This run uses the ASAP7 PDK with modified .lib files. The gates' delay, capacitance and power values were changed, so the results differ from those of the original ASAP7. The other PDK files (.lef, .gds, wire RC) are unchanged.

<file path="src/rtl/mc_dp_pkg.sv">
// Shared types for the multi-cycle datapath: ALU opcodes, mux select codes,
// memory handshake FSM states and register file geometry.
package mc_dp_pkg;

    localparam int RF_DEPTH = 16;
    localparam int RF_IDX_W = 4;

    typedef enum logic [2:0] {
        ALU_ADD   = 3'd0,
        ALU_SUB   = 3'd1,
        ALU_AND   = 3'd2,
        ALU_OR    = 3'd3,
        ALU_XOR   = 3'd4,
        ALU_NOTB  = 3'd5,
        ALU_PASSB = 3'd6,
        ALU_SLT   = 3'd7
    } alu_op_e;

    typedef enum logic [1:0] {
        SRCB_B     = 2'b00,
        SRCB_STEP  = 2'b01,
        SRCB_IMM12 = 2'b10,
        SRCB_IMM26 = 2'b11
    } alusrcb_e;

    typedef enum logic [1:0] {
        RD_ALUOUT = 2'b00,
        RD_MDR    = 2'b01,
        RD_PC     = 2'b10,
        RD_RSVD   = 2'b11
    } reg_data_e;

    typedef enum logic {
        ST_IDLE = 1'b0,
        ST_WAIT = 1'b1
    } mem_state_e;

endpackage

</file>
<file path="src/rtl/mc_regfile_p.sv">
// 16-entry register file: two combinational read ports, one write port on
// the rising edge. A read of the register being written returns the old value.
module mc_regfile_p
    import mc_dp_pkg::*;
#(
    parameter int XLEN = 32
) (
    input  logic                clk,
    input  logic                i_we,
    input  logic [RF_IDX_W-1:0] i_waddr,
    input  logic [XLEN-1:0]     i_wdata,
    input  logic [RF_IDX_W-1:0] i_raddr1,
    input  logic [RF_IDX_W-1:0] i_raddr2,
    output logic [XLEN-1:0]     o_rdata1,
    output logic [XLEN-1:0]     o_rdata2
);

    logic [XLEN-1:0] r_mem [0:RF_DEPTH-1];

    // Synchronous write; contents are deliberately left unreset.
    always_ff @(posedge clk) begin
        if (i_we) begin
            r_mem[i_waddr] <= i_wdata;
        end
    end

    assign o_rdata1 = r_mem[i_raddr1];
    assign o_rdata2 = r_mem[i_raddr2];

endmodule

</file>
<file path="src/rtl/mc_datapath_hs.sv">
// Multi-cycle datapath with PC/IR/MDR/A/B/ALUOUT, register file, ALU, flags
// and a two-state valid/ready memory port that tolerates any wait states.
module mc_datapath_hs
    import mc_dp_pkg::*;
#(
    parameter int              XLEN     = 32,
    parameter logic [XLEN-1:0] RESET_PC = '0,
    parameter logic [XLEN-1:0] PC_STEP  = {{(XLEN-1){1'b0}}, 1'b1},
    parameter int              LINK_REG = 15
) (
    input  logic            clk,
    input  logic            rst,
    input  logic            mem_req,
    input  logic            mem_we,
    input  logic            lord,
    input  logic            ir_write,
    input  logic            data_to_mem,
    input  logic            reg_write,
    input  logic            link,
    input  logic [1:0]      reg_data,
    input  logic            alusrca,
    input  logic [1:0]      alusrcb,
    input  alu_op_e         alu_op,
    input  logic            pc_write,
    input  logic            pcsrc,
    input  logic            ldz,
    input  logic            ldc,
    input  logic            ldn,
    input  logic            ldv,
    output logic            mem_valid,
    output logic            mem_wr,
    output logic [XLEN-1:0] mem_addr,
    output logic [XLEN-1:0] mem_wdata,
    input  logic [XLEN-1:0] mem_rdata,
    input  logic            mem_ready,
    output logic            mem_done,
    output logic            busy,
    output logic            proto_err,
    output logic [31:0]     inst,
    output logic            z,
    output logic            c,
    output logic            n,
    output logic            v
);

    localparam int              MSB     = XLEN - 1;
    localparam logic [RF_IDX_W-1:0] LP_LINK = RF_IDX_W'(LINK_REG);

    function automatic logic [XLEN-1:0] sext12(input logic [11:0] x);
        return {{(XLEN-12){x[11]}}, x};
    endfunction

    function automatic logic [XLEN-1:0] sext26(input logic [25:0] x);
        return {{(XLEN-26){x[25]}}, x};
    endfunction

    logic [XLEN-1:0]     r_pc, r_mdr, r_a, r_b, r_aluout, r_addr, r_wdata;
    logic [31:0]         r_ir;
    logic                r_z, r_c, r_n, r_v, r_wr, r_irw, r_done, r_perr;
    mem_state_e          r_state, w_state_nxt;
    logic                w_valid;
    logic [XLEN-1:0]     w_rd1, w_rd2, w_src_a, w_src_b, w_res, w_wb_data;
    logic [XLEN:0]       w_sum, w_dif;
    logic                w_c, w_v;
    logic [RF_IDX_W-1:0] w_rs2, w_wb_idx;

    assign w_rs2    = data_to_mem ? r_ir[15:12] : r_ir[3:0];
    assign w_wb_idx = link ? LP_LINK : r_ir[15:12];
    assign w_src_a  = alusrca ? r_a : r_pc;

    mc_regfile_p #(.XLEN(XLEN)) u_rf (
        .clk      (clk),
        .i_we     (reg_write),
        .i_waddr  (w_wb_idx),
        .i_wdata  (w_wb_data),
        .i_raddr1 (r_ir[19:16]),
        .i_raddr2 (w_rs2),
        .o_rdata1 (w_rd1),
        .o_rdata2 (w_rd2)
    );

    // Operand B and write-back data selection.
    always_comb begin
        w_src_b   = r_b;
        w_wb_data = '0;
        case (alusrcb_e'(alusrcb))
            SRCB_B:     w_src_b = r_b;
            SRCB_STEP:  w_src_b = PC_STEP;
            SRCB_IMM12: w_src_b = sext12(r_ir[11:0]);
            SRCB_IMM26: w_src_b = sext26(r_ir[25:0]);
            default:    w_src_b = r_b;
        endcase
        case (reg_data_e'(reg_data))
            RD_ALUOUT: w_wb_data = r_aluout;
            RD_MDR:    w_wb_data = r_mdr;
            RD_PC:     w_wb_data = r_pc;
            default:   w_wb_data = '0;
        endcase
    end

    // ALU result with carry (not-borrow for SUB) and signed overflow.
    always_comb begin
        w_sum = {1'b0, w_src_a} + {1'b0, w_src_b};
        w_dif = {1'b0, w_src_a} + {1'b0, ~w_src_b} + {{XLEN{1'b0}}, 1'b1};
        w_res = '0;
        w_c   = 1'b0;
        w_v   = 1'b0;
        case (alu_op)
            ALU_ADD: begin
                w_res = w_sum[MSB:0];
                w_c   = w_sum[XLEN];
                w_v   = (w_src_a[MSB] == w_src_b[MSB]) && (w_sum[MSB] != w_src_a[MSB]);
            end
            ALU_SUB: begin
                w_res = w_dif[MSB:0];
                w_c   = w_dif[XLEN];
                w_v   = (w_src_a[MSB] != w_src_b[MSB]) && (w_dif[MSB] != w_src_a[MSB]);
            end
            ALU_AND:   w_res = w_src_a & w_src_b;
            ALU_OR:    w_res = w_src_a | w_src_b;
            ALU_XOR:   w_res = w_src_a ^ w_src_b;
            ALU_NOTB:  w_res = ~w_src_b;
            ALU_PASSB: w_res = w_src_b;
            ALU_SLT:   w_res = {{(XLEN-1){1'b0}}, ($signed(w_src_a) < $signed(w_src_b))};
            default:   w_res = '0;
        endcase
    end

    // Operand/result registers load every cycle; PC and flags only on enable.
    always_ff @(posedge clk) begin
        if (rst) begin
            r_pc     <= RESET_PC;
            r_a      <= '0;
            r_b      <= '0;
            r_aluout <= '0;
            r_z      <= 1'b0;
            r_c      <= 1'b0;
            r_n      <= 1'b0;
            r_v      <= 1'b0;
        end else begin
            r_a      <= w_rd1;
            r_b      <= w_rd2;
            r_aluout <= w_res;
            if (pc_write) r_pc <= pcsrc ? r_aluout : w_res;
            if (ldz)      r_z  <= (w_res == '0);
            if (ldc)      r_c  <= w_c;
            if (ldn)      r_n  <= w_res[MSB];
            if (ldv)      r_v  <= w_v;
        end
    end

    // Handshake state register.
    always_ff @(posedge clk) begin
        if (rst) r_state <= ST_IDLE;
        else     r_state <= w_state_nxt;
    end

    // Next state: accept a request in IDLE, finish on ready in WAIT.
    always_comb begin
        w_state_nxt = r_state;
        w_valid     = 1'b0;
        case (r_state)
            ST_IDLE: if (mem_req) w_state_nxt = ST_WAIT;
            ST_WAIT: begin
                w_valid = 1'b1;
                if (mem_ready) w_state_nxt = ST_IDLE;
            end
            default: w_state_nxt = ST_IDLE;
        endcase
    end

    // Latch access attributes on acceptance; capture read data on completion.
    always_ff @(posedge clk) begin
        if (rst) begin
            r_addr  <= '0;
            r_wdata <= '0;
            r_wr    <= 1'b0;
            r_irw   <= 1'b0;
            r_done  <= 1'b0;
            r_perr  <= 1'b0;
            r_mdr   <= '0;
            r_ir    <= '0;
        end else begin
            r_done <= 1'b0;
            if (r_state == ST_IDLE && mem_req) begin
                r_addr  <= lord ? r_aluout : r_pc;
                r_wdata <= r_b;
                r_wr    <= mem_we;
                r_irw   <= ir_write;
            end
            if (r_state == ST_WAIT) begin
                if (mem_req) r_perr <= 1'b1;
                if (mem_ready) begin
                    r_done <= 1'b1;
                    if (!r_wr) begin
                        r_mdr <= mem_rdata;
                        if (r_irw) r_ir <= mem_rdata[31:0];
                    end
                end
            end
        end
    end

    assign mem_valid = w_valid;
    assign busy      = w_valid;
    assign mem_wr    = r_wr;
    assign mem_addr  = r_addr;
    assign mem_wdata = r_wdata;
    assign mem_done  = r_done;
    assign proto_err = r_perr;
    assign inst      = r_ir;
    assign z         = r_z;
    assign c         = r_c;
    assign n         = r_n;
    assign v         = r_v;

endmodule

</file>
<file path="config.mk">
export PLATFORM = asap7
export DESIGN_NAME = mc_datapath_hs
export DESIGN_NICKNAME = d
export VERILOG_FILES = /design/src/rtl/mc_dp_pkg.sv /design/src/rtl/mc_regfile_p.sv /design/src/rtl/mc_datapath_hs.sv
export SDC_FILE = /design/constraint.sdc
export NUM_CORES = 2
export LEC_CHECK = 0
export BUFFER_PORTS_ARGS = -buffer_cell BUFx2_ASAP7_75t_R
export CAP_MARGIN = 40
export CORE_MARGIN = 1
export CORE_UTILIZATION = 30
export CORNER = WC
export DETAILED_ROUTE_END_ITERATION = 6
export GPL_TIMING_DRIVEN = 0
export RECOVER_POWER = 100
export SYNTH_ARGS = -nofsm -noshare
export SYNTH_HDL_FRONTEND = slang
export SYNTH_HIERARCHICAL = 1
export SYNTH_MINIMUM_KEEP_SIZE = 0
export SYNTH_SLANG_ARGS = --single-unit
export WC_NLDM_LIB_FILES = /design/modified/asap7sc7p5t_AO_RVT_SS_nldm_211120.lib /design/modified/asap7sc7p5t_INVBUF_RVT_SS_nldm_220122.lib /design/modified/asap7sc7p5t_OA_RVT_SS_nldm_211120.lib /design/modified/asap7sc7p5t_SIMPLE_RVT_SS_nldm_211120.lib /design/modified/asap7sc7p5t_SEQ_RVT_SS_nldm_220123.lib
</file>
<file path="constraint.sdc">
# times in ps, capacitances in fF
create_clock -name clk -period 840 [get_ports clk]
set_clock_uncertainty 15 [all_clocks]
set_input_delay 42 -clock clk [delete_from_list [all_inputs] [get_ports clk]]
set_output_delay 42 -clock clk [all_outputs]
set_load 1 [all_outputs]
</file>
<file path="asap7_excerpts/config.mk">
# Some lines of asap7/config.mk
# A value set with ?= is a default, which the design's own settings replace.
export DONT_USE_CELLS          = *x1p*_ASAP7* *xp*_ASAP7*
export DONT_USE_CELLS          += SDF* ICG*
export IO_PLACER_H             ?= M4
export IO_PLACER_V             ?= M5
export PLACE_DENSITY ?= 0.60
export MIN_ROUTING_LAYER       ?= M2
export MIN_CLK_ROUTING_LAYER   ?= M4
export MAX_ROUTING_LAYER       ?= M7
</file>
<file path="asap7_excerpts/tech.lef">
# Some lines of asap7/lef/asap7_tech_1x_201209.lef
LAYER M1
  TYPE ROUTING ;
  DIRECTION VERTICAL ;
  PITCH 0.036 ;
  WIDTH 0.018 ;
END M1
LAYER M2
  TYPE ROUTING ;
  DIRECTION HORIZONTAL ;
  WIDTH 0.018 ;
  PITCH 0.045 0.036 ;
END M2
LAYER M3
  TYPE ROUTING ;
  DIRECTION VERTICAL ;
  PITCH 0.036 ;
  WIDTH 0.018 ;
END M3
LAYER M4
  TYPE ROUTING ;
  DIRECTION HORIZONTAL ;
  PITCH 0.048 ;
  WIDTH 0.024 ;
END M4
LAYER M5
  TYPE ROUTING ;
  DIRECTION VERTICAL ;
  PITCH 0.048 ;
  WIDTH 0.024 ;
END M5
LAYER M6
  TYPE ROUTING ;
  DIRECTION HORIZONTAL ;
  PITCH 0.064 ;
  WIDTH 0.032 ;
END M6
LAYER M7
  TYPE ROUTING ;
  DIRECTION VERTICAL ;
  PITCH 0.064 ;
  WIDTH 0.032 ;
  TYPE ROUTING ;
  DIRECTION VERTICAL ;
END M7
# Some lines of asap7/lef/asap7sc7p5t_28_R_1x_220121a.lef
SITE asap7sc7p5t
  CLASS CORE ;
  SIZE 0.054 BY 0.270 ;
END asap7sc7p5t
</file>
<file path="asap7_excerpts/setRC.tcl">
# Some lines of asap7/setRC.tcl
# Resistance in kohm and capacitance in fF, per um of wire. Final timing uses extracted values instead.
set_layer_rc -layer M2 -resistance 4.62311E-02 -capacitance 1.84542E-01
set_layer_rc -layer M3 -resistance 3.63251E-02 -capacitance 1.53955E-01
set_layer_rc -layer M4 -resistance 2.03083E-02 -capacitance 1.89434E-01
set_layer_rc -layer M5 -resistance 1.93005E-02 -capacitance 1.71593E-01
set_layer_rc -layer M6 -resistance 1.18619E-02 -capacitance 1.76146E-01
set_layer_rc -layer M7 -resistance 1.25311E-02 -capacitance 1.47030E-01
set_wire_rc -signal -resistance 3.23151E-02 -capacitance 1.73323E-01
set_wire_rc -clock -resistance 5.13971E-02 -capacitance 1.44549E-01
</file>
<file path="asap7_excerpts/modified/cells.lib">
/* Modified .lib (not the original ASAP7 values) */
/* Excerpt of the modified library that the flow read. It holds, for a selection of cell families,
   the type with the most instances after synthesis. It also covers part of the worst setup path
   after layout. Some of that path's arcs have their delay table, with only the index points near
   the path's slews and loads. Where several tables fit an arc's edges, the slowest sets its delay;
   tables that set no delay on this path are left out. The other tables are samples, cut to their
   first index points. All files have the units and conditions of the first. Everything else is left
   out. */
/* /design/modified/asap7sc7p5t_AO_RVT_SS_nldm_211120.lib (modified) */
library (asap7sc7p5t_AO_RVT_SS_nldm_211120) {
  delay_model : table_lookup;
  capacitive_load_unit (1,ff);
  leakage_power_unit : "1pW";
  time_unit : "1ps";
  voltage_unit : "1V";
  nom_voltage : 0.63;
  lu_table_template (delay_template_7x7_x1) {
    variable_1 : input_net_transition;
    variable_2 : total_output_net_capacitance;
  }
  cell (AO21x1_ASAP7_75t_R) {
    area : 0.08748;
    leakage_power () {
      value : 1643.44;
    }
    pin (Y) {
      direction : output;
      function : "(A1 * A2) + (B)";
      max_capacitance : 46.08;
    }
    pin (A1) {
      direction : input;
      capacitance : 0.519651;
    }
    pin (A2) {
      direction : input;
      capacitance : 0.533535;
    }
    pin (B) {
      direction : input;
      capacitance : 0.534432;
    }
  }
  cell (AO221x1_ASAP7_75t_R) {
    area : 0.1458;
    pin (Y) {
      direction : output;
      function : "(A1 * A2) + (B1 * B2) + (C)";
      max_capacitance : 46.08;
      timing () {
        related_pin : "B1";
        timing_sense : positive_unate;
        timing_type : combinational;
        when : "(A1 * !A2 * B2 * !C)";
        cell_rise (delay_template_7x7_x1) {
          index_1 ("10, 20, 40, 80");
          index_2 ("2.88, 5.76");
          values ( \
            "35.7421, 49.0054", \
            "37.8849, 51.1517", \
            "42.5305, 55.8234", \
            "50.2226, 63.5872" \
          );
        }
      }
    }
    pin (A1) {
      direction : input;
      capacitance : 0.441527;
    }
    pin (A2) {
      direction : input;
      capacitance : 0.408715;
    }
    pin (B1) {
      direction : input;
      capacitance : 0.488493;
    }
    pin (B2) {
      direction : input;
      capacitance : 0.455572;
    }
    pin (C) {
      direction : input;
      capacitance : 0.452374;
    }
  }
}
/* /design/modified/asap7sc7p5t_INVBUF_RVT_SS_nldm_220122.lib (modified) */
library (asap7sc7p5t_INVBUF_RVT_SS_nldm_211120) {
  lu_table_template (delay_template_7x7_x1) {
    variable_1 : input_net_transition;
    variable_2 : total_output_net_capacitance;
  }
  cell (BUFx2_ASAP7_75t_R) {
    area : 0.0729;
    leakage_power () {
      value : 1489.86;
    }
    pin (Y) {
      direction : output;
      function : "A";
      max_capacitance : 92.16;
      timing () {
        related_pin : "A";
        timing_sense : positive_unate;
        timing_type : combinational;
        cell_rise (delay_template_7x7_x1) {
          index_1 ("20, 40, 80");
          index_2 ("1.44, 2.88, 5.76");
          values ( \
            "17.3403, 20.3988, 26.0071", \
            "21.2872, 24.3576, 29.9712", \
            "27.1982, 30.3552, 36.0422" \
          );
        }
      }
    }
    pin (A) {
      direction : input;
      capacitance : 0.450785;
    }
  }
  cell (INVx1_ASAP7_75t_R) {
    area : 0.04374;
    leakage_power () {
      value : 770.802;
    }
    pin (Y) {
      direction : output;
      function : "!A";
      max_capacitance : 46.08;
      timing () {
        related_pin : "A";
        timing_sense : negative_unate;
        timing_type : combinational;
        cell_rise (delay_template_7x7_x1) {
          index_1 ("5, 10, 20");
          index_2 ("0.72, 1.44, 2.88");
          values ( \
            "9.43923, 13.8921, 22.6848", \
            "11.1202, 15.6038, 24.4065", \
            "14.4495, 19.0274, 27.8498" \
          );
        }
      }
    }
    pin (A) {
      direction : input;
      capacitance : 0.422499;
    }
  }
}
/* /design/modified/asap7sc7p5t_OA_RVT_SS_nldm_211120.lib (modified) */
library (asap7sc7p5t_OA_RVT_SS_nldm_211120) {
  lu_table_template (delay_template_7x7_x1) {
    variable_1 : input_net_transition;
    variable_2 : total_output_net_capacitance;
  }
  power_lut_template (power_template_7x7_x1) {
    variable_1 : input_transition_time;
    variable_2 : total_output_net_capacitance;
  }
  cell (OA211x2_ASAP7_75t_R) {
    area : 0.11664;
    leakage_power () {
      value : 1324.38;
    }
    pin (Y) {
      direction : output;
      function : "(A1 * B * C) + (A2 * B * C)";
      max_capacitance : 92.16;
      timing () {
        related_pin : "A1";
        timing_sense : positive_unate;
        timing_type : combinational;
        cell_rise (delay_template_7x7_x1) {
          index_1 ("5, 10, 20");
          index_2 ("1.44, 2.88, 5.76");
          values ( \
            "31.0238, 36.3739, 45.3295", \
            "32.1615, 37.4985, 46.465", \
            "34.5898, 39.9424, 48.8932" \
          );
        }
      }
      internal_power () {
        related_pin : "C";
        when : "(!A1 * A2 * B)";
        rise_power (power_template_7x7_x1) {
          index_1 ("5, 10, 20");
          index_2 ("1.44, 2.88");
          values ( \
            "0.183139, 0.187938", \
            "0.182278, 0.187091", \
            "0.180762, 0.185957" \
          );
        }
      }
    }
    pin (A1) {
      direction : input;
      capacitance : 0.457043;
    }
    pin (A2) {
      direction : input;
      capacitance : 0.486217;
    }
    pin (B) {
      direction : input;
      capacitance : 0.368591;
    }
    pin (C) {
      direction : input;
      capacitance : 0.378908;
    }
  }
}
/* /design/modified/asap7sc7p5t_SIMPLE_RVT_SS_nldm_211120.lib (modified) */
library (asap7sc7p5t_SIMPLE_RVT_SS_nldm_211120) {
  lu_table_template (delay_template_7x7_x1) {
    variable_1 : input_net_transition;
    variable_2 : total_output_net_capacitance;
  }
  power_lut_template (power_template_7x7_x1) {
    variable_1 : input_transition_time;
    variable_2 : total_output_net_capacitance;
  }
  cell (AND2x2_ASAP7_75t_R) {
    area : 0.08748;
    leakage_power () {
      value : 2145.54;
    }
    pin (Y) {
      direction : output;
      function : "(A * B)";
      max_capacitance : 92.16;
    }
    pin (A) {
      direction : input;
      capacitance : 0.420646;
    }
    pin (B) {
      direction : input;
      capacitance : 0.460965;
    }
  }
  cell (AND4x1_ASAP7_75t_R) {
    area : 0.10206;
    pin (Y) {
      direction : output;
      function : "(A * B * C * D)";
      max_capacitance : 46.08;
      timing () {
        related_pin : "C";
        timing_sense : positive_unate;
        timing_type : combinational;
        cell_rise (delay_template_7x7_x1) {
          index_1 ("10, 20");
          index_2 ("0.72, 1.44, 2.88");
          values ( \
            "25.8851, 29.741, 36.2278", \
            "27.1067, 30.9548, 37.4333" \
          );
        }
      }
    }
    pin (A) {
      direction : input;
      capacitance : 0.519877;
    }
    pin (B) {
      direction : input;
      capacitance : 0.480285;
    }
    pin (C) {
      direction : input;
      capacitance : 0.47687;
    }
    pin (D) {
      direction : input;
      capacitance : 0.494892;
    }
  }
  cell (MAJx2_ASAP7_75t_R) {
    area : 0.13122;
    leakage_power () {
      value : 2071.8;
    }
    pin (Y) {
      direction : output;
      function : "(A * B) + (A * C) + (B * C)";
      max_capacitance : 92.16;
      timing () {
        related_pin : "A";
        timing_sense : positive_unate;
        timing_type : combinational;
        cell_rise (delay_template_7x7_x1) {
          index_1 ("5, 10");
          index_2 ("1.44, 2.88, 5.76");
          values ( \
            "24.7338, 29.3276, 37.2828", \
            "25.9236, 30.5046, 38.4694" \
          );
        }
      }
    }
    pin (A) {
      direction : input;
      capacitance : 0.46138;
    }
    pin (B) {
      direction : input;
      capacitance : 0.868371;
    }
    pin (C) {
      direction : input;
      capacitance : 0.732575;
    }
  }
  cell (NAND2x1_ASAP7_75t_R) {
    area : 0.08748;
    leakage_power () {
      value : 713.93;
    }
    pin (Y) {
      direction : output;
      function : "(!A) + (!B)";
      max_capacitance : 46.08;
      timing () {
        related_pin : "A";
        timing_sense : negative_unate;
        timing_type : combinational;
        cell_rise (delay_template_7x7_x1) {
          index_1 ("5, 10");
          index_2 ("0.72, 1.44");
          values ( \
            "10.4164, 13.7193", \
            "11.5605, 14.8918" \
          );
        }
      }
      internal_power () {
        related_pin : "B";
        rise_power (power_template_7x7_x1) {
          index_1 ("5, 10");
          index_2 ("0.72, 1.44, 2.88");
          values ( \
            "0.188897, 0.194806, 0.199104", \
            "0.181139, 0.188538, 0.193662" \
          );
        }
      }
    }
    pin (A) {
      direction : input;
      capacitance : 0.767666;
    }
    pin (B) {
      direction : input;
      capacitance : 0.767289;
    }
  }
  cell (NOR2x1_ASAP7_75t_R) {
    area : 0.08748;
    leakage_power () {
      value : 1217.28;
    }
    pin (Y) {
      direction : output;
      function : "(!A * !B)";
      max_capacitance : 46.08;
      timing () {
        related_pin : "B";
        timing_sense : negative_unate;
        timing_type : combinational;
        cell_rise (delay_template_7x7_x1) {
          index_1 ("40, 80");
          index_2 ("1.44, 2.88, 5.76, 11.52");
          values ( \
            "29.8167, 41.0259, 61.4008, 102.039", \
            "37.5098, 52.6828, 75.8394, 116.392" \
          );
        }
      }
    }
    pin (A) {
      direction : input;
      capacitance : 0.987215;
    }
    pin (B) {
      direction : input;
      capacitance : 1.00344;
    }
  }
  cell (OR2x2_ASAP7_75t_R) {
    area : 0.08748;
    leakage_power () {
      value : 1799.87;
    }
    pin (Y) {
      direction : output;
      function : "(A) + (B)";
      max_capacitance : 92.16;
      timing () {
        related_pin : "A";
        timing_sense : positive_unate;
        timing_type : combinational;
        cell_rise (delay_template_7x7_x1) {
          index_1 ("5, 10, 20");
          index_2 ("1.44, 2.88");
          values ( \
            "25.7096, 30.9391", \
            "27.5655, 32.7901", \
            "31.082, 36.2931" \
          );
        }
      }
    }
    pin (A) {
      direction : input;
      capacitance : 0.402079;
    }
    pin (B) {
      direction : input;
      capacitance : 0.413798;
    }
  }
  cell (XNOR2x2_ASAP7_75t_R) {
    area : 0.16038;
    leakage_power () {
      value : 1803.98;
    }
    pin (Y) {
      direction : output;
      function : "(A * B) + (!A * !B)";
      max_capacitance : 92.16;
      timing () {
        related_pin : "B";
        timing_sense : negative_unate;
        timing_type : combinational;
        when : "!A";
        cell_fall (delay_template_7x7_x1) {
          index_1 ("20, 40");
          index_2 ("1.44, 2.88, 5.76");
          values ( \
            "59.3086, 65.2425, 74.8293", \
            "65.0473, 70.991, 80.5687" \
          );
        }
      }
    }
    pin (A) {
      direction : input;
      capacitance : 0.75784;
    }
    pin (B) {
      direction : input;
      capacitance : 0.721384;
    }
  }
}
/* /design/modified/asap7sc7p5t_SEQ_RVT_SS_nldm_220123.lib (modified) */
library (asap7sc7p5t_SEQ_RVT_SS_nldm_220123) {
  lu_table_template (delay_template_7x7) {
    variable_1 : input_net_transition;
    variable_2 : total_output_net_capacitance;
  }
  power_lut_template (passive_power_template_7x1) {
    variable_1 : input_transition_time;
  }
  cell (DFFHQNx1_ASAP7_75t_R) {
    area : 0.2916;
    leakage_power () {
      value : 2266.73;
    }
    pin (QN) {
      direction : output;
      function : "IQN";
      max_capacitance : 46.08;
      timing () {
        related_pin : "CLK";
        timing_sense : non_unate;
        timing_type : rising_edge;
        cell_rise (delay_template_7x7) {
          index_1 ("10, 20");
          index_2 ("2.88, 5.76, 11.52");
          values ( \
            "63.5981, 78.3734, 104.975", \
            "66.1676, 80.9487, 107.544" \
          );
        }
      }
    }
    pin (CLK) {
      direction : input;
      capacitance : 0.339445;
      internal_power () {
        when : "(!D * !QN)";
        fall_power (passive_power_template_7x1) {
          index_1 ("5, 10");
          values ( \
            "0.469354, 0.467167" \
          );
        }
      }
    }
    pin (D) {
      direction : input;
      capacitance : 0.398792;
    }
    ff (IQN,IQNN) {
      clocked_on : "CLK";
      next_state : "!D";
    }
  }
}
</file>
Results with the modified .lib:
Yosys cells after proc, flatten, opt, wreduce, memory -nomap -nowiden
Memory sizes are Yosys's and may differ from the RTL's. A register that Yosys moved wholly into a read port is not among the register bits. Index checks and enable logic that the tools add are counted. Widths: inputs -> output; s select.

Memories kept: 1. Logic and storage cells: 70. Flip-flop bits (word level): 201. Memory bits (writable): 512. Input bits: 56.

Eq/ne operators: 16. Add/subtract/negate cells: 3. Reductions and logical operators: 11. Mux-type cells: 17. Bitwise operators: 6. Order comparisons: 1.

Memory list: u_rf.r_mem (words 16, width 32, rd ports 2, clocked after Yosys merged registers in 2, write ports 1, RTL line mc_regfile_p.sv:18) `logic [XLEN-1:0] r_mem [0:RF_DEPTH-1];`.

Operators by type and width (count): $pmux 32 s8 (1); $pmux 32 s4 (1); $mux 32 (3); $pmux 32 s3 (1); $add 32x32->33 (2); $add 33x1->33 const B (1); $and 32x32->32 (1); $logic_not 32->1 (1); $lt 32x32->1 (1); $not 32->32 (1); $or 32x32->32 (1); $xor 32x32->32 (1); $eq 3x3->1 const B (4); $mux 4 (2); $eq 2x2->1 const B (3); $eq 3x2->1 const B (2); $mux 1 (6); $pmux 1 s2 (3); $eq 2x1->1 const B (2); $logic_not 2->1 (2); $reduce_and 4->1 (1); $eq 3x1->1 const B (1); $logic_and 1x1->1 (3); $logic_not 3->1 (1); other kinds (6) (9).

Depth between registers and ports, before layout
Word-level depth: 8. Gate-level depth with buffers: 22. Mapped depth without buffers: 17.

Hierarchy
The synthesis kept the hierarchy.

Modules (own cells, without submodules): mc_regfile_p (cells each 3384, seq. area each 149.299 µm², instances 1, area each 421.639 µm²); mc_datapath_hs (cells each 2302, seq. area each 77.274 µm², instances 1, area each 279.819 µm²).

Worst setup path before layout
Ideal clock, no wire load.

Path kind: input to register. Start point: input alusrca. End point: register r_z, in the netlist z. Arrival time: 624.1 ps. Required time: 806.7 ps. Slack: 182.6 ps. Stages: 22. Cell sequence: BUFx6f INVx4 BUFx4f BUFx4f BUFx2 AO21x1 NAND2x1 FAx1 INVx1 MAJx2 MAJx2 NAND3x1 AOI21x1 OR5x1 AND2x2 OR3x1 NOR3x1 AND5x1 AND5x1 AND4x1 AO32x1 BUFx3.

Longest elaborated chain between the ends: 5.

RTL lines: from (decl) (RTL line mc_datapath_hs.sv:21) `input logic alusrca,`; $mux 32 (*) (RTL line mc_datapath_hs.sv:69) `assign w_src_a = alusrca ? r_a : r_pc;`; $add 32x32->33 (RTL line mc_datapath_hs.sv:104) `w_dif = {1'b0, w_src_a} + {1'b0, ~w_src_b} + {{XLEN{1'b0}}, 1'b1};`; $add 33x1->33 (RTL line mc_datapath_hs.sv:104); $pmux 32 s8 (*) (RTL line mc_datapath_hs.sv:108) `case (alu_op)`; $logic_not 32->1 (*) (RTL line mc_datapath_hs.sv:145) `if (ldz) r_z <= (w_res == '0);`; to (signal assigned) (RTL line mc_datapath_hs.sv:145); to (decl) (RTL line mc_datapath_hs.sv:59) `logic r_z, r_c, r_n, r_v, r_wr, r_irw, r_done, r_perr;`.

Every way passes the cells marked *; elsewhere a longest branch is shown, timed or not. A chain may end at the register's enable or synchronous reset.

Worst setup path after layout
Start point: register r_ir[11], in the netlist inst[11]. End point: register r_z, in the netlist z.

Longest elaborated chain between the ends: 6.

RTL lines: from (decl) (RTL line mc_datapath_hs.sv:58) `logic [31:0] r_ir;`; from (signal assigned) (RTL line mc_datapath_hs.sv:197) `if (r_irw) r_ir <= mem_rdata[31:0];`; $pmux 32 s4 (*) (RTL line mc_datapath_hs.sv:86) `case (alusrcb_e'(alusrcb))`; $not 32->32 (RTL line mc_datapath_hs.sv:104, mc_datapath_hs.sv:122); $add 32x32->33 (RTL line mc_datapath_hs.sv:104); $add 33x1->33 (RTL line mc_datapath_hs.sv:104); $pmux 32 s8 (*) (RTL line mc_datapath_hs.sv:108); $logic_not 32->1 (*) (RTL line mc_datapath_hs.sv:145).

Marked as above.

Cells and area after synthesis, for the excerpt's cell types
Instances and area: DFFHQNx1 (count 777, total area 226.573 µm²); NAND2x1 (count 761, total area 66.572 µm²); OA211x2 (count 711, total area 82.931 µm²); AO21x1 (count 598, total area 52.313 µm²); NOR2x1 (count 531, total area 46.452 µm²); BUFx2 (count 459, total area 33.461 µm²); INVx1 (count 434, total area 18.983 µm²); AND2x2 (count 222, total area 19.421 µm²); OR2x2 (count 81, total area 7.086 µm²); MAJx2 (count 58, total area 7.611 µm²); XNOR2x2 (count 45, total area 7.217 µm²); AO221x1 (count 38, total area 5.540 µm²); AND4x1 (count 31, total area 3.164 µm²); other types (35) (count 940, total area 124.134 µm²); all cells (count 5686, total area 701.458 µm²).

Slew, load and delay along the final worst setup path
Extracted parasitics: loads include the wires, and delays are computed at the effective capacitance, not at the whole load.

Path kind: register to register. Launch clock arrival: 69.8 ps.

Arc by arc: DFFHQNx1 (pins CLK->QN, edges rise->rise, wire delay to the input 0.0 ps, input transition 11.3 ps, load 6.45 fF, cell delay 81.4 ps, output arrival 151.2 ps); NOR2x1 (pins A->Y, edges rise->fall, wire delay to the input 1.2 ps, input transition 77.2 ps, load 6.54 fF, cell delay 74.8 ps, output arrival 227.2 ps); AO21x1 (pins B->Y, edges fall->fall, wire delay to the input 0.8 ps, input transition 93.6 ps, load 2.38 fF, cell delay 40.8 ps, output arrival 268.8 ps); AOI22x1 (pins B1->Y, edges fall->rise, wire delay to the input 0.3 ps, input transition 23.8 ps, load 6.31 fF, cell delay 40.8 ps, output arrival 310.0 ps); XNOR2x2 (pins A->Y, edges rise->fall, wire delay to the input 0.5 ps, input transition 75.1 ps, load 8.30 fF, cell delay 95.9 ps, output arrival 406.4 ps); NOR2x1 (pins B->Y, edges fall->rise, wire delay to the input 1.2 ps, input transition 59.1 ps, load 3.21 fF, cell delay 49.0 ps, output arrival 456.7 ps); AND3x1 (pins C->Y, edges rise->rise, wire delay to the input 0.2 ps, input transition 68.0 ps, load 0.69 fF, cell delay 26.7 ps, output arrival 483.5 ps); AO221x1 (pins B1->Y, edges rise->rise, wire delay to the input 0.1 ps, input transition 12.0 ps, load 3.72 fF, cell delay 39.7 ps, output arrival 523.3 ps); AO221x1 (pins B1->Y, edges rise->rise, wire delay to the input 0.9 ps, input transition 44.9 ps, load 2.96 fF, cell delay 43.6 ps, output arrival 567.8 ps); XNOR2x2 (pins B->Y, edges rise->fall, wire delay to the input 0.5 ps, input transition 37.0 ps, load 0.92 fF, cell delay 62.0 ps, output arrival 630.4 ps); AOI221x1 (pins A2->Y, edges fall->rise, wire delay to the input 0.1 ps, input transition 17.7 ps, load 3.77 fF, cell delay 36.9 ps, output arrival 667.3 ps); AND5x1 (pins C->Y, edges rise->rise, wire delay to the input 1.0 ps, input transition 67.4 ps, load 0.93 fF, cell delay 41.4 ps, output arrival 709.7 ps); AND4x1 (pins C->Y, edges rise->rise, wire delay to the input 0.1 ps, input transition 16.9 ps, load 0.59 fF, cell delay 26.0 ps, output arrival 735.8 ps); AO32x1 (pins A3->Y, edges rise->rise, wire delay to the input 0.0 ps, input transition 12.6 ps, load 1.70 fF, cell delay 29.9 ps, output arrival 765.8 ps); BUFx2 (pins A->Y, edges rise->rise, wire delay to the input 0.4 ps, input transition 25.0 ps, load 0.63 fF, cell delay 16.6 ps, output arrival 782.8 ps).

Arrival time: 782.8 ps. Required time: 879.7 ps. Slack: 96.9 ps.

Results with the modified .lib:
==> impl_metrics.env <==
export IMPL_run_status="finished clean"
export IMPL_worst_slew_pin_slew_ps=159
export IMPL_die_w_um=50.4
export IMPL_hold_end="r_mdr[22]"
export IMPL_worst_endpoint_required_ps=880
export IMPL_mostFrequentLayoutCells="777 x DFFHQNx1_ASAP7_75t_R, 761 x NAND2x1_ASAP7_75t_R, 711 x OA211x2_ASAP7_75t_R"
export IMPL_tns_ps=0
export IMPL_maxCapViolations=0
export IMPL_synth_main_ff_cell="DFFHQNx1_ASAP7_75t_R"
export IMPL_timing_final_setup_violations=0
export IMPL_worst_endpoint_arrival_ps=783
export IMPL_number_of_inserted_diodes=0
export IMPL_finalNetCount=5965
export IMPL_slew_violations=0
export IMPL_setup_ws_ps=96.9
export IMPL_clock_latency_ps=74
export IMPL_synth_area_top_cells="DFFHQNx1_ASAP7_75t_R 32%, OA211x2_ASAP7_75t_R 12%, NAND2x1_ASAP7_75t_R 9.5%"
export IMPL_numPortBuffers=156
export IMPL_per_cell_via_count_in_the_routed_design=8.82
export IMPL_chipHeight_um=50.4
export IMPL_worstReg2RegStart="inst[11]"
export IMPL_clock_path_buffers=3
export IMPL_worst_rel_slew_slack_pct=50.2
export IMPL_rrSetupSlack_ps=97
export IMPL_max_stage_delay_ps=96
export IMPL_synth_seq_cells=777
export IMPL_globalplace_congestion=0.650
export IMPL_route_detailed_wl_per_inst_um=3.71
export IMPL_hold_path_cell_count=3
export IMPL_ir_worst_vdd_v=0.00272
export IMPL_route_antenna_remaining_nets=0
export IMPL_post_cts_setup_buffers=0
export IMPL_timing_critical_path_max_delay_family="compound AO/OA/AOI/OAI gates"
export IMPL_post_synth_instance_area_um2=701
export IMPL_layout_drive_gt1_share_pct=39.9
export IMPL_worstSetupEndpointType="flop"
export IMPL_iteration_0_drc_markers=1556
export IMPL_cts_tree="done"
export IMPL_cts_htree_levels=2
export IMPL_finalHoldViolations=0
export IMPL_drt_drc_violations_left=0
export IMPL_synthDominantCellAreaShare_pct=32.3
export IMPL_final_common_cell="DFFHQNx1_ASAP7_75t_R"
export IMPL_synthDistinctLibCells=48
export IMPL_clkSinkCount=777
export IMPL_numCtsBuffers=47
export IMPL_clock_fmax_mhz=1350
export IMPL_library_cell_with_the_largest_summed_area_after_synthesis="DFFHQNx1_ASAP7_75t_R"
export IMPL_timing_final_crit_period_ps=743
export IMPL_timing_hold_worst_class="in -> reg"
export IMPL_ios=161
export IMPL_die_area_um2=2540
export IMPL_finalCritPeriodShare_pct=88.5
export IMPL_rr_endpoint="z"
export IMPL_pin_count_of_the_biggest_net_entering_global_routing=25
export IMPL_power_mw=3.22
export IMPL_first_pass_iters=6
export IMPL_grt_setup_unrepaired="false"
export IMPL_wirelength_um=23700
export IMPL_cellPowerDensity_nw_per_um2=4300
export IMPL_worstHoldStart="mem_rdata[22]"
export IMPL_syn_mean_instance_area_um2=0.123
export IMPL_number_of_global_route_vias_before_repair=47800
export IMPL_core_region_area_um2=2320
export IMPL_global_route_usage_total_pct=10.6
export IMPL_number_of_cells_traversed_by_the_worst_register_to_register_path=14
export IMPL_placementRows=178
export IMPL_total_leakage_power_nw=7140
export IMPL_pre_cts_ws_ps=86.7
export IMPL_finalCoreUtilization_pct=32.3
export IMPL_critical_path_slowest_cell="XNOR2x2_ASAP7_75t_R"
export IMPL_path_cells="NOR2x1 -> AO21x1 -> AOI22x1 -> XNOR2x2 -> NOR2x1 -> AND3x1 -> AO221x1 -> AO221x1 -> XNOR2x2 -> AOI221x1 -> AND5x1 -> AND4x1 -> AO32x1 -> BUFx2"
export IMPL_crit_type="reg -> reg"
export IMPL_synth_warning_count=33
export IMPL_post_synthesis_cells=5686
export IMPL_grt_ovfl_total=0
export IMPL_timing_critical_path_buf_inv=1
export IMPL_critPathMaxFanout=10
export IMPL_yosysSeqAreaShare_pct=32.3
export IMPL_synth_fp_nets=5744
export IMPL_grt_first_pass_wirelength_um=32300
export IMPL_synthArstFlopShare_pct=0
export IMPL_cts_root_buffer_cell="BUFx16f_ASAP7_75t_R"
export IMPL_clk_transition_reported_paths_ps=15
export IMPL_vias=56300
export IMPL_critical_path_startpoint_type="flop"
export IMPL_dp_hpwl_um=19200
export IMPL_area_growth_syn_to_layout_pct=6.86
export IMPL_floorplan_initialDensity_pct=30.2
-- kinds of logic after synthesis --
group	count (synthesis)	share of synthesized area, %
XOR/XNOR	56	1.29
AO/OA/AOI/OAI	1917	31.0
adder cells (fa/ha/maj)	60	1.14
buffers and inverters	1043	10.6
flip-flops	777	32.3
AND/OR/NAND/NOR	1833	23.7
-- per-stage QoR --
step / hold WS, ps / std cells / area, µm²
4_1_cts: 0.0650 / 6388 / 753
2_1_floorplan: 26.8 / 5686 / 701
3_5_place_dp: 40.6 / 6288 / 726
3_3_place_gp: 40.6 / 6288 / 726
6_report: 7.62 / 6388 / 750
5_1_grt: 6.05 / 6388 / 750
-- worst max-delay path by stage --
stage | start | end | depth (start not counted)
final | inst[11] | z | 14
after global routing | inst[11] | z | 14
after CTS | inst[11] | z | 14
after detailed placement | alusrca | z | 22
after global placement | alusrca | z | 22
after floorplan | alusrca | z | 22
-- what timing repair did --
item                                   in CTS  in global routing
resized for setup                           0                  0
hold buffers                               16                  0
endpoints found under the hold margin      17                  0
-- cells in the mapped netlist (9+ instances only) --
cell	n
AO31x2_ASAP7_75t_R	10
XNOR2x2_ASAP7_75t_R	45
OA33x2_ASAP7_75t_R	129
AND2x2_ASAP7_75t_R	222
AND5x1_ASAP7_75t_R	17
INVx1_ASAP7_75t_R	434
AOI22x1_ASAP7_75t_R	10
AO32x1_ASAP7_75t_R	13
OR3x1_ASAP7_75t_R	51
AO22x1_ASAP7_75t_R	25
AND4x1_ASAP7_75t_R	31
AND3x1_ASAP7_75t_R	51
BUFx3_ASAP7_75t_R	37
AOI211x1_ASAP7_75t_R	58
BUFx4f_ASAP7_75t_R	17
NAND2x1_ASAP7_75t_R	761
AO21x1_ASAP7_75t_R	598
OAI21x1_ASAP7_75t_R	39
AO221x1_ASAP7_75t_R	38
AOI21x1_ASAP7_75t_R	51
NOR2x1_ASAP7_75t_R	531
OAI22x1_ASAP7_75t_R	40
OA22x2_ASAP7_75t_R	9
BUFx12f_ASAP7_75t_R	26
OA211x2_ASAP7_75t_R	711
OA21x2_ASAP7_75t_R	162
AND2x4_ASAP7_75t_R	64
MAJx2_ASAP7_75t_R	58
BUFx2_ASAP7_75t_R	459
OR2x2_ASAP7_75t_R	81
DFFHQNx1_ASAP7_75t_R	777
BUFx6f_ASAP7_75t_R	63
-- routing by layer --
| layer | vias up | global-route usage [%] | wire, µm |
|---|---|---|---|
| M1 | 20100 | - | - |
| M2 | 31500 | 24.1 | 8420 |
| M3 | 4297 | 21.7 | 11300 |
| M4 | 404 | 3.85 | 3250 |
| M5 | 22 | 2.10 | 695 |
| M6 | 6 | 0 | 22 |
| M7 | - | 0 | 7 |
-- registers in the layout, indices dropped and copies added (netlist names) --
register    cells
mem_wdata      32
r_irw           1
mem_addr       32
mem_done        1
c               1
proto_err       1
r_b            32
u_rf/r_mem    512
r_pc           32
r_mdr          32
mem_wr          1
r_a            32
z               1
n               1
inst           32
v               1
r_aluout       32
r_state         1
-- worst min-delay path, stage by stage --
cell and delay, ps:
BUFx2_ASAP7_75t_R 15, OA211x2_ASAP7_75t_R 37, BUFx2_ASAP7_75t_R 16
-- power by group --
part / switching [mW] / internal [mW] / leakage (nW)
registers: 0.169 / 1.25 / 1640
logic: 0.444 / 0.552 / 5060
clock network: 0.278 / 0.521 / 439
total: 0.891 / 2.32 / 7140
-- layout make-up --
class | instances | area [µm²]
Inverter | 441 | 19.4
Sequential cell | 777 | 227
Clock buffer | 61 | 22.5
Tap cell | 446 | 13.0
Clock inverter | 23 | 3.63
Multi-Input combinational cell | 3866 | 400
Timing Repair Buffer | 172 | 12.5
Buffer | 602 | 51.7
Fill cell | 10700 | 1570
Note: power is estimated with default switching activity, not from simulation.
